$ cat src/rtl/frame_push_sequencer.sv
// Frame builder: forwards an A-segment, then a B-segment, then one CRC word onto a shared
// valid/ready stream. It also drives the clear/update strobes of an external CRC engine.
module frame_push_sequencer #(
    parameter int DATA_W = 8,
    parameter int LEN_W  = 8
) (
    input  logic              clk,
    input  logic              rstn,
    input  logic              start,
    input  logic [LEN_W-1:0]  len_a,
    input  logic [LEN_W-1:0]  len_b,
    input  logic              abort,
    input  logic              a_valid,
    input  logic [DATA_W-1:0] a_data,
    output logic              a_ready,
    input  logic              b_valid,
    input  logic [DATA_W-1:0] b_data,
    output logic              b_ready,
    output logic              out_valid,
    output logic [DATA_W-1:0] out_data,
    output logic              out_last,
    input  logic              out_ready,
    output logic              crc_init,
    output logic              crc_en,
    output logic [DATA_W-1:0] crc_data,
    input  logic [DATA_W-1:0] crc_value,
    output logic              busy,
    output logic              done,
    output logic              aborted
);

    typedef enum logic [1:0] {IDLE, PUSH_A, PUSH_B, CRC} state_t;

    state_t             state_reg, state_next;
    logic [LEN_W-1:0]   cnt_a_reg, cnt_a_next;
    logic [LEN_W-1:0]   cnt_b_reg, cnt_b_next;
    logic               done_reg, done_next;
    logic               aborted_reg, aborted_next;
    logic               abort_take;
    logic               a_xfer;
    logic               b_xfer;

    assign abort_take = abort && (state_reg != IDLE);
    assign a_xfer     = a_valid && out_ready;
    assign b_xfer     = b_valid && out_ready;

    always_ff @(posedge clk or negedge rstn) begin
        if (!rstn) begin
            state_reg   <= IDLE;
            cnt_a_reg   <= '0;
            cnt_b_reg   <= '0;
            done_reg    <= 1'b0;
            aborted_reg <= 1'b0;
        end else begin
            state_reg   <= state_next;
            cnt_a_reg   <= cnt_a_next;
            cnt_b_reg   <= cnt_b_next;
            done_reg    <= done_next;
            aborted_reg <= aborted_next;
        end
    end

    always_comb begin
        state_next   = state_reg;
        cnt_a_next   = cnt_a_reg;
        cnt_b_next   = cnt_b_reg;
        done_next    = 1'b0;
        aborted_next = 1'b0;
        case (state_reg)
            IDLE: begin
                if (start) begin
                    cnt_a_next = len_a;
                    cnt_b_next = len_b;
                    if (len_a != '0)
                        state_next = PUSH_A;
                    else if (len_b != '0)
                        state_next = PUSH_B;
                    else
                        state_next = CRC;
                end
            end
            PUSH_A: begin
                if (a_xfer) begin
                    cnt_a_next = cnt_a_reg - 1'b1;
                    if (cnt_a_reg == LEN_W'(1))
                        state_next = (cnt_b_reg != '0) ? PUSH_B : CRC;
                end
            end
            PUSH_B: begin
                if (b_xfer) begin
                    cnt_b_next = cnt_b_reg - 1'b1;
                    if (cnt_b_reg == LEN_W'(1))
                        state_next = CRC;
                end
            end
            CRC: begin
                if (out_ready) begin
                    state_next = IDLE;
                    done_next  = 1'b1;
                end
            end
            default: state_next = IDLE;
        endcase
        // Abort overrides whatever the current state would have done this cycle.
        if (abort_take) begin
            state_next   = IDLE;
            cnt_a_next   = '0;
            cnt_b_next   = '0;
            done_next    = 1'b0;
            aborted_next = 1'b1;
        end
    end

    always_comb begin
        a_ready   = 1'b0;
        b_ready   = 1'b0;
        out_valid = 1'b0;
        out_data  = '0;
        out_last  = 1'b0;
        crc_en    = 1'b0;
        crc_data  = '0;
        crc_init  = (state_reg == IDLE) && start && rstn;
        busy      = (state_reg != IDLE);
        done      = done_reg;
        aborted   = aborted_reg;
        if (!abort_take) begin
            case (state_reg)
                PUSH_A: begin
                    out_valid = a_valid;
                    out_data  = a_data;
                    a_ready   = out_ready;
                    crc_en    = a_xfer;
                    crc_data  = a_data;
                end
                PUSH_B: begin
                    out_valid = b_valid;
                    out_data  = b_data;
                    b_ready   = out_ready;
                    crc_en    = b_xfer;
                    crc_data  = b_data;
                end
                CRC: begin
                    out_valid = 1'b1;
                    out_data  = crc_value;
                    out_last  = 1'b1;
                end
                default: ;
            endcase
        end
    end

endmodule
$ cat config.mk
export PLATFORM = ihp-sg13g2
export DESIGN_NAME = frame_push_sequencer
export DESIGN_NICKNAME = d
export VERILOG_FILES = /design/src/rtl/frame_push_sequencer.sv
export SDC_FILE = /design/constraint.sdc
export NUM_CORES = 1
export LEC_CHECK = 0
export ABC_CLOCK_PERIOD_IN_PS = 1200
export BUFFER_PORTS_ARGS = -buffer_cell sg13g2_buf_1
export CORE_ASPECT_RATIO = 0.75
export CORE_MARGIN = 25
export CORE_UTILIZATION = 30
export DETAILED_ROUTE_END_ITERATION = 16
export GPL_TIMING_DRIVEN = 0
export SLEW_MARGIN = 20
export SYNTH_ARGS = -nofsm -noshare
export SYNTH_HDL_FRONTEND = slang
export SYNTH_SLANG_ARGS = --single-unit
export TNS_END_PERCENT = 10
$ cat constraint.sdc
create_clock -name clk -period 1.2 [get_ports clk]
set_input_delay 0.24 -clock clk [delete_from_list [all_inputs] [get_ports clk]]
set_output_delay 0.24 -clock clk [all_outputs]
set_load 0.1 [all_outputs]
==> reports/results.ini, run 1 <==
[floorplanning]
fp.dieW_um = 163
initial_core_util_pct = 30.9
fp.dieArea_sq_um = 22100
core_sq_um = 9380
num_rows = 22
die_y_um = 135
ios = 72
taps = 0

[setup_path]
r2r_cells = 10
cpPeakStageDelay_ns = 0.20
required_ns = 0.96
r2r-end = cnt_a_reg[4]
worstPathCellList = buf_8 -> buf_16 -> nor2b_2 -> buf_8 -> buf_16 -> a22oi_1 -> nor2_2 -> a21o_2 -> buf_16
worstReg2RegStart = state_reg[1]
critPathKind = flop to output pin
critical_path.most_common_cell = buf_16
cp.arrival_ns = 1.20
crit_slowest_cell = dfrbpq_2
worst_setup_path_end_kind = output pin
start_kind = flop
cp-startpoint = state_reg[1]
regToRegSetupSlack_ns = 0.04
cp_max_fo = 7

[drt]
vias = 1982
via_per_inst = 5.97
drt_iter0_drc = 167
drcViolationCount = 0
routedWlPerCell_um = 28.5
drt_pass1_iterations = 4
wl_mm = 9.48
drtAntennaViolNets = 0

[timing]
finalMaxSlewViolations = 0
drv_fanout = 0
finClkSkew_ns = 0.00425
min_period_ns = 1.44
fin_crit_sh_pct = 120
fin_ws_ns = -0.239
setup_viol = 21
final_hold_viol_count = 0
tightest_slew_ns = 0.435
rsz0062_at_grt = yes
fmax_mhz = 695
slew_headroom_pct = 82.7

[cts]
clkTransAtPathRegs_ns = 0.05
cts_root_buffer = buf_4
clk_latency_ns = 0.19
postCtsHoldBufs = 0
clock-sinks = 20
tritoncts = built
cts_buffer_depth = 2
cts_made_buffers = 5
htreeDepth = 2

[global_route]
track_usage_pct = 5.68
grt_max_degree = 9
grt_pass1_wl_mm = 13.9
grt.overflow.total = 0
antenna_found_initial = 0
grt_pass1_vias = 2063

[power_and_ir_drop]
power.share.clock_pct = 8.8
p_sw_share_pct = 39.1
seqPwrFrac_pct = 36.0
leakagePower_nw = 344
finalPower_mw = 3.88
p_int_mw = 2.36
combPwrFrac_pct = 55.2
irDropWorstVdd_mv = 4.22
power.switching_mw = 1.52
p_per_area_nw_per_um2 = 849

[yosys]
ys_ff_latch = 20
yosysWarnings = 1
syn-num-nets = 268
synth_area_sq_um = 2900
netlist_instances = 221
synth_cell_type_count = 28
syn_area_per_cell_sq_um = 13.1
synth.yosys.seq_area_share_pct = 33.8

[worst_hold_path]
hold_class = primary input to flop
whs_endpoint = cnt_b_reg[5]
hp-start = len_b[5]
min_path_cells = 3

[cells_and_area]
antenna_cells = 0
final_common_cell = buf_1
area_delta_synth_final_pct = 57.7
nets = 378
final_cell_mix = buf_1, o21ai_1, buf_8
drive_above_1_share_pct = 28.3

[placement]
numPortBuffers = 71
routabilityCongestion = 0.609
hpwl_mm = 7.06
pre_cts_ws_ns = -0.663

[run_status]
failed_checks = negative setup slack
status = finished, violations left

[run]
maxCapViolCount = 0

cell type report:
| class | instances | area, sq um |
|---|---|---|
| repair buffers | 104 | 1450 |
| flip-flops and latches | 20 | 983 |
| fillers | 552 | 4810 |
| inverters | 8 | 43.5 |
| plain buffers | 13 | 223 |
| multi-input cells | 179 | 1780 |
| clock buffers | 8 | 94.3 |
timing repair:
| item | in CTS | in global routing |
|---|---|---|
| setup buffers | 11 | 8 |
| gates resized for setup | 107 | 28 |
| pin swaps | 8 | 17 |
| setup endpoints to repair | 35 | 40 |
| hold endpoints to repair | 0 | 0 |
power by group through the flow:
stage | clock (mW) | combinational (mW) | sequential [mW]
after floorplan | 0 | 1.23 | 1.40
after global placement | 0 | 1.55 | 1.41
after detailed placement | 0 | 1.59 | 1.41
after CTS | 0.344 | 2.02 | 1.39
after global routing | 0.370 | 2.28 | 1.42
final | 0.341 | 2.14 | 1.40
worst max-delay path, delay by kind of cell (launching register included):
kind	cells	cell delay, ns
AOI/OAI and AO/OA	2	0.25
buffers and inverters	5	0.40
DFF	1	0.20
and+or+nand+nor	2	0.16
layer usage:
metal   routed length, um  track usage, %  vias to the layer above
Metal5                  0               0                        -
Metal4                188               0                        0
Metal3               4870            10.3                       46
Metal2               4420            12.7                      913
Metal1                  -               -                     1023
stage by stage:
stage	TNS [ns]	hold WS, ns	std cells	util (%)	instance area [sq um]
2_1_floorplan	-3.59	0.268	221	-	2940
3_3_place_gp	-6.81	0.292	292	36.8	3460
3_5_place_dp	-14.02	0.288	307	38.0	3570
4_1_cts	-5.64	0.256	325	47.0	4410
5_1_grt	-4.99	0.267	332	48.7	4570
6_report	-3.69	0.263	332	48.7	4570
logic make-up (layout without fill, tap and decap cells):
| group | Yosys count | after routing | share of synthesized area, % |
|---|---|---|---|
| flip-flops | 20 | 20 | 33.8 |
| AND/OR/NAND/NOR | 94 | 94 | 29.4 |
| buffers and inverters | 22 | 133 | 7.52 |
| multiplexers | 1 | 1 | 0.627 |
| AO/OA/AOI/OAI | 84 | 84 | 28.6 |
Yosys cell counts:
library cell   n  area share (%)
o21ai_1       43              13
a21o_1        11             4.8
buf_1          4             1.0
nand2b_2       1            0.50
nor2b_1        6             1.9
mux2_1         1            0.63
nor4_2         1            0.75
buf_4          2             1.0
nor4_1         7             2.6
a22oi_1       12             4.5
nor3_1         8             2.5
nand3_1        2            0.63
buf_2          5             1.6
and2_1        12             3.8
a21oi_2        1            0.50
nand2_1        8             2.0
buf_8          3             2.4
or4_1          3             1.5
or3_1          1            0.44
nor2b_2        1            0.44
a21oi_1       17             5.3
nand2_2        1            0.38
nor2_1        30             7.5
inv_1          8             1.5
or2_1          2            0.63
dfrbpq_1      20              34
and3_1         3             1.3
nand2b_1       8             2.5
worst max-delay path by stage:
stage,depth (start not counted),endpoint,slack [ns]
detailed placement,9,out_data[3],-0.66
global route,9,out_data[3],-0.30
CTS,9,out_data[3],-0.23
finish,9,out_data[5],-0.24
global placement,6,out_data[7],-0.42
floorplan,6,out_data[2],-0.33
Note: power is estimated with default switching activity, not from simulation.
==> run 2, diff against run 1 <==
Settings changed: CORE_MARGIN 25 to default, GPL_ROUTABILITY_DRIVEN from default to 0.
==> run 2 against run 1 <==
The run still ends with negative setup slack unresolved. Sequential cell count did not move. Non-clock buffer count rose by 5. Register-to-register slack got worse by 0.17 ns. Combinational power barely moved. Count of clock-buffer cells in the layout did not move. Worst hold slack improved by 0.0054 ns. Largest cell class unchanged. Largest power group unchanged. Highest routed layer unchanged.
==> reports/results.ini, run 2 (synthesis gave the netlist of run 1 again) <==
[timing]
fin_crit_sh_pct = 122
slew_headroom_pct = 83.0
fmax_mhz = 682
setup_viol = 29
finClkSkew_ns = 0.00868
min_period_ns = 1.47
finalMaxSlewViolations = 0
fin_ws_ns = -0.266
holdWs_ns = 0.268
tightest_slew_ns = 0.426
rsz0062_at_grt = yes
drv_fanout = 0
final_hold_viol_count = 0

[cts]
cts_root_buffer = buf_4
clock-sinks = 20
tritoncts = built
clk_latency_ns = 0.19
htreeDepth = 2
cts_made_buffers = 5
clkTransAtPathRegs_ns = 0.05
cts_buffer_depth = 2
postCtsHoldBufs = 0

[placement]
placed_cells = 307
hpwl_mm = 6.57
numPortBuffers = 71

[setup_path]
cpPeakStageDelay_ns = 0.20
r2r_cells = 8
critPathKind = flop to output pin
cp.arrival_ns = 1.23
start_kind = flop
worstReg2RegStart = state_reg[0]
worst_setup_path_end_kind = output pin
cp_max_fo = 7
critical_path.most_common_cell = buf_8
cp-startpoint = state_reg[1]
worstPathCellList = buf_8 -> buf_16 -> nor2b_2 -> buf_8 -> buf_16 -> a22oi_1 -> nor2_2 -> a21o_2 -> buf_8
crit_slowest_cell = dfrbpq_2
required_ns = 0.96

[worst_hold_path]
min_path_cells = 3
hold_class = primary input to flop
hp-start = len_b[5]

[cells_and_area]
final_cell_mix = buf_1, o21ai_1, buf_8
final_common_cell = buf_1
layoutNonFillerInstCount = 337
antenna_cells = 0
drive_above_1_share_pct = 26.7
area_delta_synth_final_pct = 59.9
nets = 383

[floorplanning]
initial_core_util_pct = 30.9
ios = 72
num_rows = 22
core_sq_um = 9380
fp.dieW_um = 148
taps = 0
fp.dieArea_sq_um = 17800
die_y_um = 120

[drt]
drt_pass1_iterations = 4
drt_iter0_drc = 149
drcViolationCount = 0
via_per_inst = 6.18
vias = 2083
routedWlPerCell_um = 27.7
wl_mm = 9.34
drtAntennaViolNets = 0

[power_and_ir_drop]
power.switching_mw = 1.54
seqPwrFrac_pct = 36.2
leakagePower_nw = 343
p_per_area_nw_per_um2 = 839
power.share.clock_pct = 9.0
combPwrFrac_pct = 54.8
p_int_mw = 2.34
p_sw_share_pct = 39.8
irDropWorstVdd_mv = 6.24

[run_status]
failed_checks = negative setup slack
status = finished, violations left

[global_route]
track_usage_pct = 7.01
grt.overflow.total = 0
antenna_found_initial = 0
grt_pass1_wl_mm = 14.0
grt_pass1_vias = 2073
grt_max_degree = 9

[run]
maxCapViolCount = 0

## run 2: cell types whose count changed in the layout (fill, tap and decap cells not counted)
cell,delta
buf_1,+11
buf_16,+2
buf_2,-3
buf_4,-3
buf_8,-2
inv_1,-1
inv_2,+1
nand2b_1,-1
nand2b_2,+1
nor2_1,+1
nor2_2,-1
nor3_1,-1
nor3_2,+1
## run 2: what timing repair did
| action | CTS | global route |
|---|---|---|
| gates resized for setup | 117 | 14 |
| pin swaps | 13 | 6 |
| endpoints found under the hold margin | 0 | 0 |
| setup buffers | 10 | 15 |
| setup endpoints to repair | 35 | 32 |
## run 2: final cells by class
type,count,area [sq um]
inverters,8,45.4
plain buffers,12,210
clock buffers,8,94.3
multi-input cells,179,1790
fillers,541,4750
repair buffers,110,1510
flip-flops and latches,20,983
## run 2: power groups by stage
stage	clock, mW	combinational, mW	sequential, mW
3_5_place_dp	0	1.58	1.42
5_1_grt	0.392	2.27	1.43
6_report	0.351	2.13	1.40
4_1_cts	0.357	2.01	1.40
2_1_floorplan	0	1.23	1.40
3_3_place_gp	0	1.54	1.41
## run 2: critical path: cells and delay by family, from the launching register on
| family | cells | cell delay, ns |
|---|---|---|
| compound gates | 2 | 0.25 |
| buf+inv | 5 | 0.41 |
| flops | 1 | 0.20 |
| simple gates | 2 | 0.17 |
## run 2: metrics by stage
stage               power [mW]  TNS (ns)  util [%]  area [sq um]  worst slack, ns
global placement          2.95     -6.81      36.8          3460           -0.425
floorplan                 2.63     -3.59         -          2940           -0.332
finish                    3.88     -4.85      49.4          4630           -0.266
CTS                       3.76     -4.60      47.5          4460           -0.243
global route              4.09     -7.23      49.4          4630           -0.335
detailed placement        3.00    -13.42      38.0          3570           -0.633
## run 2: layer usage
metal   wire [um]  global-route usage (%)  part of all wire, %  up-vias
Metal1          -                       -                    -     1032
Metal4        713                   0.264                  7.6        0
Metal5          0                       0                    0        -
Metal2       4280                    16.6                   46      948
Metal3       4350                    11.7                   47      103
## run 2: path summary, 6_finish.rpt
check                               endpoint  slack, ns
worst max-delay path             out_data[1]      -0.27
worst min-delay path            cnt_b_reg[5]       0.27
worst max register to register  cnt_a_reg[6]      -0.13
worst min register to register  cnt_a_reg[5]       0.30
max in group asynchronous       cnt_a_reg[2]       0.50
min in group asynchronous       cnt_b_reg[5]       0.36
==> run 3, diff against run 2 <==
Settings changed: ABC_AREA from default to 1.
==> run 3 against run 2 <==
The flow still finishes with violations (negative setup slack). Setup slack improved by 0.083 ns. Worst hold slack improved by 0.014 ns. Die area grew 2.6%. Clock power down 2%. Non-clock buffer count is 13 lower. Clock skew barely moved. Synthesized area is 3.5% higher. Via count fell by 0.67%. Combinational power up 82%. Critical path depth unchanged. Count of clock-buffer cells in the layout stayed put. Synthesized cell count increased by 18%.
==> reports/results.ini, run 3 <==
[drt]
routedWlPerCell_um = 24.0
drt_pass1_iterations = 4
drt_iter0_drc = 97
wl_metal4_um = 315
wl_metal2_mm = 4.27
route.metal3.wl_mm = 4.31
drcViolationCount = 0
wl_mm = 8.90
top_layer_used = Metal4
vias = 2069
drtAntennaViolNets = 0
via_per_inst = 5.58

[cells_and_area]
nFillCells = 571
postLayoutCoreUtil_pct = 47.5
area_delta_synth_final_pct = 51.3
drive_above_1_share_pct = 25.3
antenna_cells = 0
nets = 417
final_cell_mix = nand2_1, buf_1, nor2_1
final_common_cell = nand2_1

[global_route]
antenna_found_initial = 0
grt_pass1_vias = 2170
grt_pass1_wl_mm = 13.7
track_usage_pct = 6.76
grt_max_degree = 9
grt.overflow.total = 0

[placement]
hpwl_mm = 6.42
numPortBuffers = 71

[setup_path]
required_ns = 0.96
worstPathCellList = buf_8 -> nand2_2 -> inv_4 -> buf_8 -> buf_8 -> a22oi_1 -> nor2_2 -> a21o_2 -> buf_8
r2r-end = cnt_b_reg[5]
cp.arrival_ns = 1.14
regToRegSetupSlack_ns = -0.05
r2r_cells = 10
worst_setup_path_end_kind = output pin
cp_max_fo = 8
worstReg2RegStart = state_reg[1]
crit_slowest_cell = dfrbpq_2
start_kind = flop
critPathKind = flop to output pin
critical_path.most_common_cell = buf_8
cpPeakStageDelay_ns = 0.20

[timing]
fin_ws_ns = -0.183
setup_viol = 25
rsz0062_at_grt = yes
final_hold_viol_count = 0
drv_fanout = 0
slew_headroom_pct = 82.4
tightest_slew_ns = 0.441
min_period_ns = 1.38
fmax_mhz = 723
finalMaxSlewViolations = 0
fin_crit_sh_pct = 115
finClkSkew_ns = 0.00845

[cts]
clkTransAtPathRegs_ns = 0.04
cts_root_buffer = buf_4
tritoncts = built
cts_buffer_depth = 2
htreeDepth = 2
clock-sinks = 20
clk_latency_ns = 0.20
postCtsHoldBufs = 0
cts_made_buffers = 5

[power_and_ir_drop]
leakagePower_nw = 353
finalPower_mw = 5.69
p_per_area_nw_per_um2 = 1250
irDropWorstVdd_mv = 13.4

[floorplanning]
die_y_um = 122
ios = 72
fp.dieW_um = 150
core_sq_um = 9540
taps = 0
fp.dieArea_sq_um = 18300
num_rows = 22
initial_core_util_pct = 31.4

[worst_hold_path]
hp-start = len_a[0]
whs_endpoint = cnt_a_reg[0]
hold_class = primary input to flop
min_path_cells = 3

[yosys]
syn-num-nets = 307
synth_xor_area_share_pct = 0.484
synth_compound_area_share_pct = 12.6
synth_area_sq_um = 3000
synth_simple_gate_area_share_pct = 44.0
synth_ff_type = dfrbpq_1
yosysWarnings = 1
synth_comb_area_leader = simple AND/OR/NAND/NOR gates
synth_top_cell_area_share_pct = 32.7
synthTopCellsByArea = dfrbpq_1, nand2_1, nor2_1
synth.yosys.seq_area_share_pct = 32.7
synth_common_cells = nand2_1, nor2_1, inv_1, nand3_1, dfrbpq_1
netlist_instances = 260
yosys.cell_count.top_type = nand2_1
ys_ff_latch = 20
synth_cell_type_count = 23
synth_largest_area_cell = dfrbpq_1
syn_area_per_cell_sq_um = 11.5
synthMuxAreaShare_pct = 0

[run]
maxCapViolCount = 0

[run_status]
status = finished, violations left
failed_checks = negative setup slack

==> run 3: cell count changes after synthesis, moves of 5 or more <==
| cell | previous run | this run |
|---|---|---|
| nand2_1 | 8 | 73 |
| and2_1 | 12 | 0 |
| nor4_1 | 7 | 0 |
| inv_1 | 8 | 26 |
| a21oi_1 | 17 | 5 |
| nor2_1 | 30 | 40 |
| nand3_1 | 2 | 24 |
| nor2_2 | 0 | 5 |
| inv_2 | 0 | 5 |
| o21ai_1 | 43 | 13 |
==> run 3: where the power goes <==
group / switching [mW] / internal, mW
clock: 0.162 / 0.181
combinational: 2.33 / 1.55
sequential: 0.137 / 1.33
total: 2.63 / 3.06
==> run 3: stage by stage <==
| step | worst slack (ns) | cell area [sq um] | cells | hold slack, ns | TNS [ns] |
|---|---|---|---|---|---|
| detailed placement | -0.615 | 3680 | 342 | 0.288 | -10.72 |
| floorplan | -0.286 | 3080 | 260 | 0.271 | -2.64 |
| global placement | -0.356 | 3600 | 331 | 0.287 | -4.09 |
| finish | -0.183 | 4530 | 371 | 0.282 | -2.74 |
| CTS | -0.187 | 4440 | 374 | 0.268 | -2.76 |
| global route | -0.248 | 4530 | 371 | 0.282 | -4.72 |
==> run 3: kinds of logic (layout without fill, tap and decap cells) <==
| family | Yosys count | count (layout) |
|---|---|---|
| buffers and inverters | 38 | 149 |
| flip-flops | 20 | 20 |
| AO/OA/AOI/OAI | 36 | 36 |
| XOR/XNOR | 1 | 1 |
| AND/OR/NAND/NOR | 165 | 165 |
==> run 3: worst max path at each step <==
stage / startpoint / to / slack, ns / depth (start not counted)
2_1_floorplan: state_reg[0] / out_data[1] / -0.29 / 6
3_3_place_gp: rstn / crc_init / -0.36 / 3
3_5_place_dp: state_reg[0] / crc_en / -0.61 / 10
4_1_cts: state_reg[0] / crc_en / -0.19 / 9
5_1_grt: state_reg[1] / out_data[2] / -0.25 / 8
6_report: state_reg[0] / out_data[1] / -0.18 / 9
==> run 3: area by class of cell <==
type | instances | area, sq um | share of cell area, %
Multi-Input combinational cell | 202 | 1800 | 39.7
Buffer | 5 | 125 | 2.76
Clock buffer | 8 | 94.3 | 2.08
Timing Repair Buffer | 104 | 1330 | 29.4
Inverter | 32 | 196 | 4.32
Sequential cell | 20 | 983 | 21.7
==> run 3: worst max-delay path: cells and delay by family, from the launching register on <==
family	cells	cell delay, ns
compound gates	2	0.26
buf+inv	5	0.39
flops	1	0.20
simple gates	2	0.11
==> run 3: what timing repair did <==
item	CTS	global route
pin swaps	15	15
setup buffers	25	8
setup endpoints to repair	31	37
gates resized for setup	96	15
==> run 3: metal layers <==
layer   up-vias  global-route usage, %
Metal5        -                      0
Metal2      946                   16.0
Metal3       57                   11.4
Metal1     1066                      -
Metal4        0                  0.205
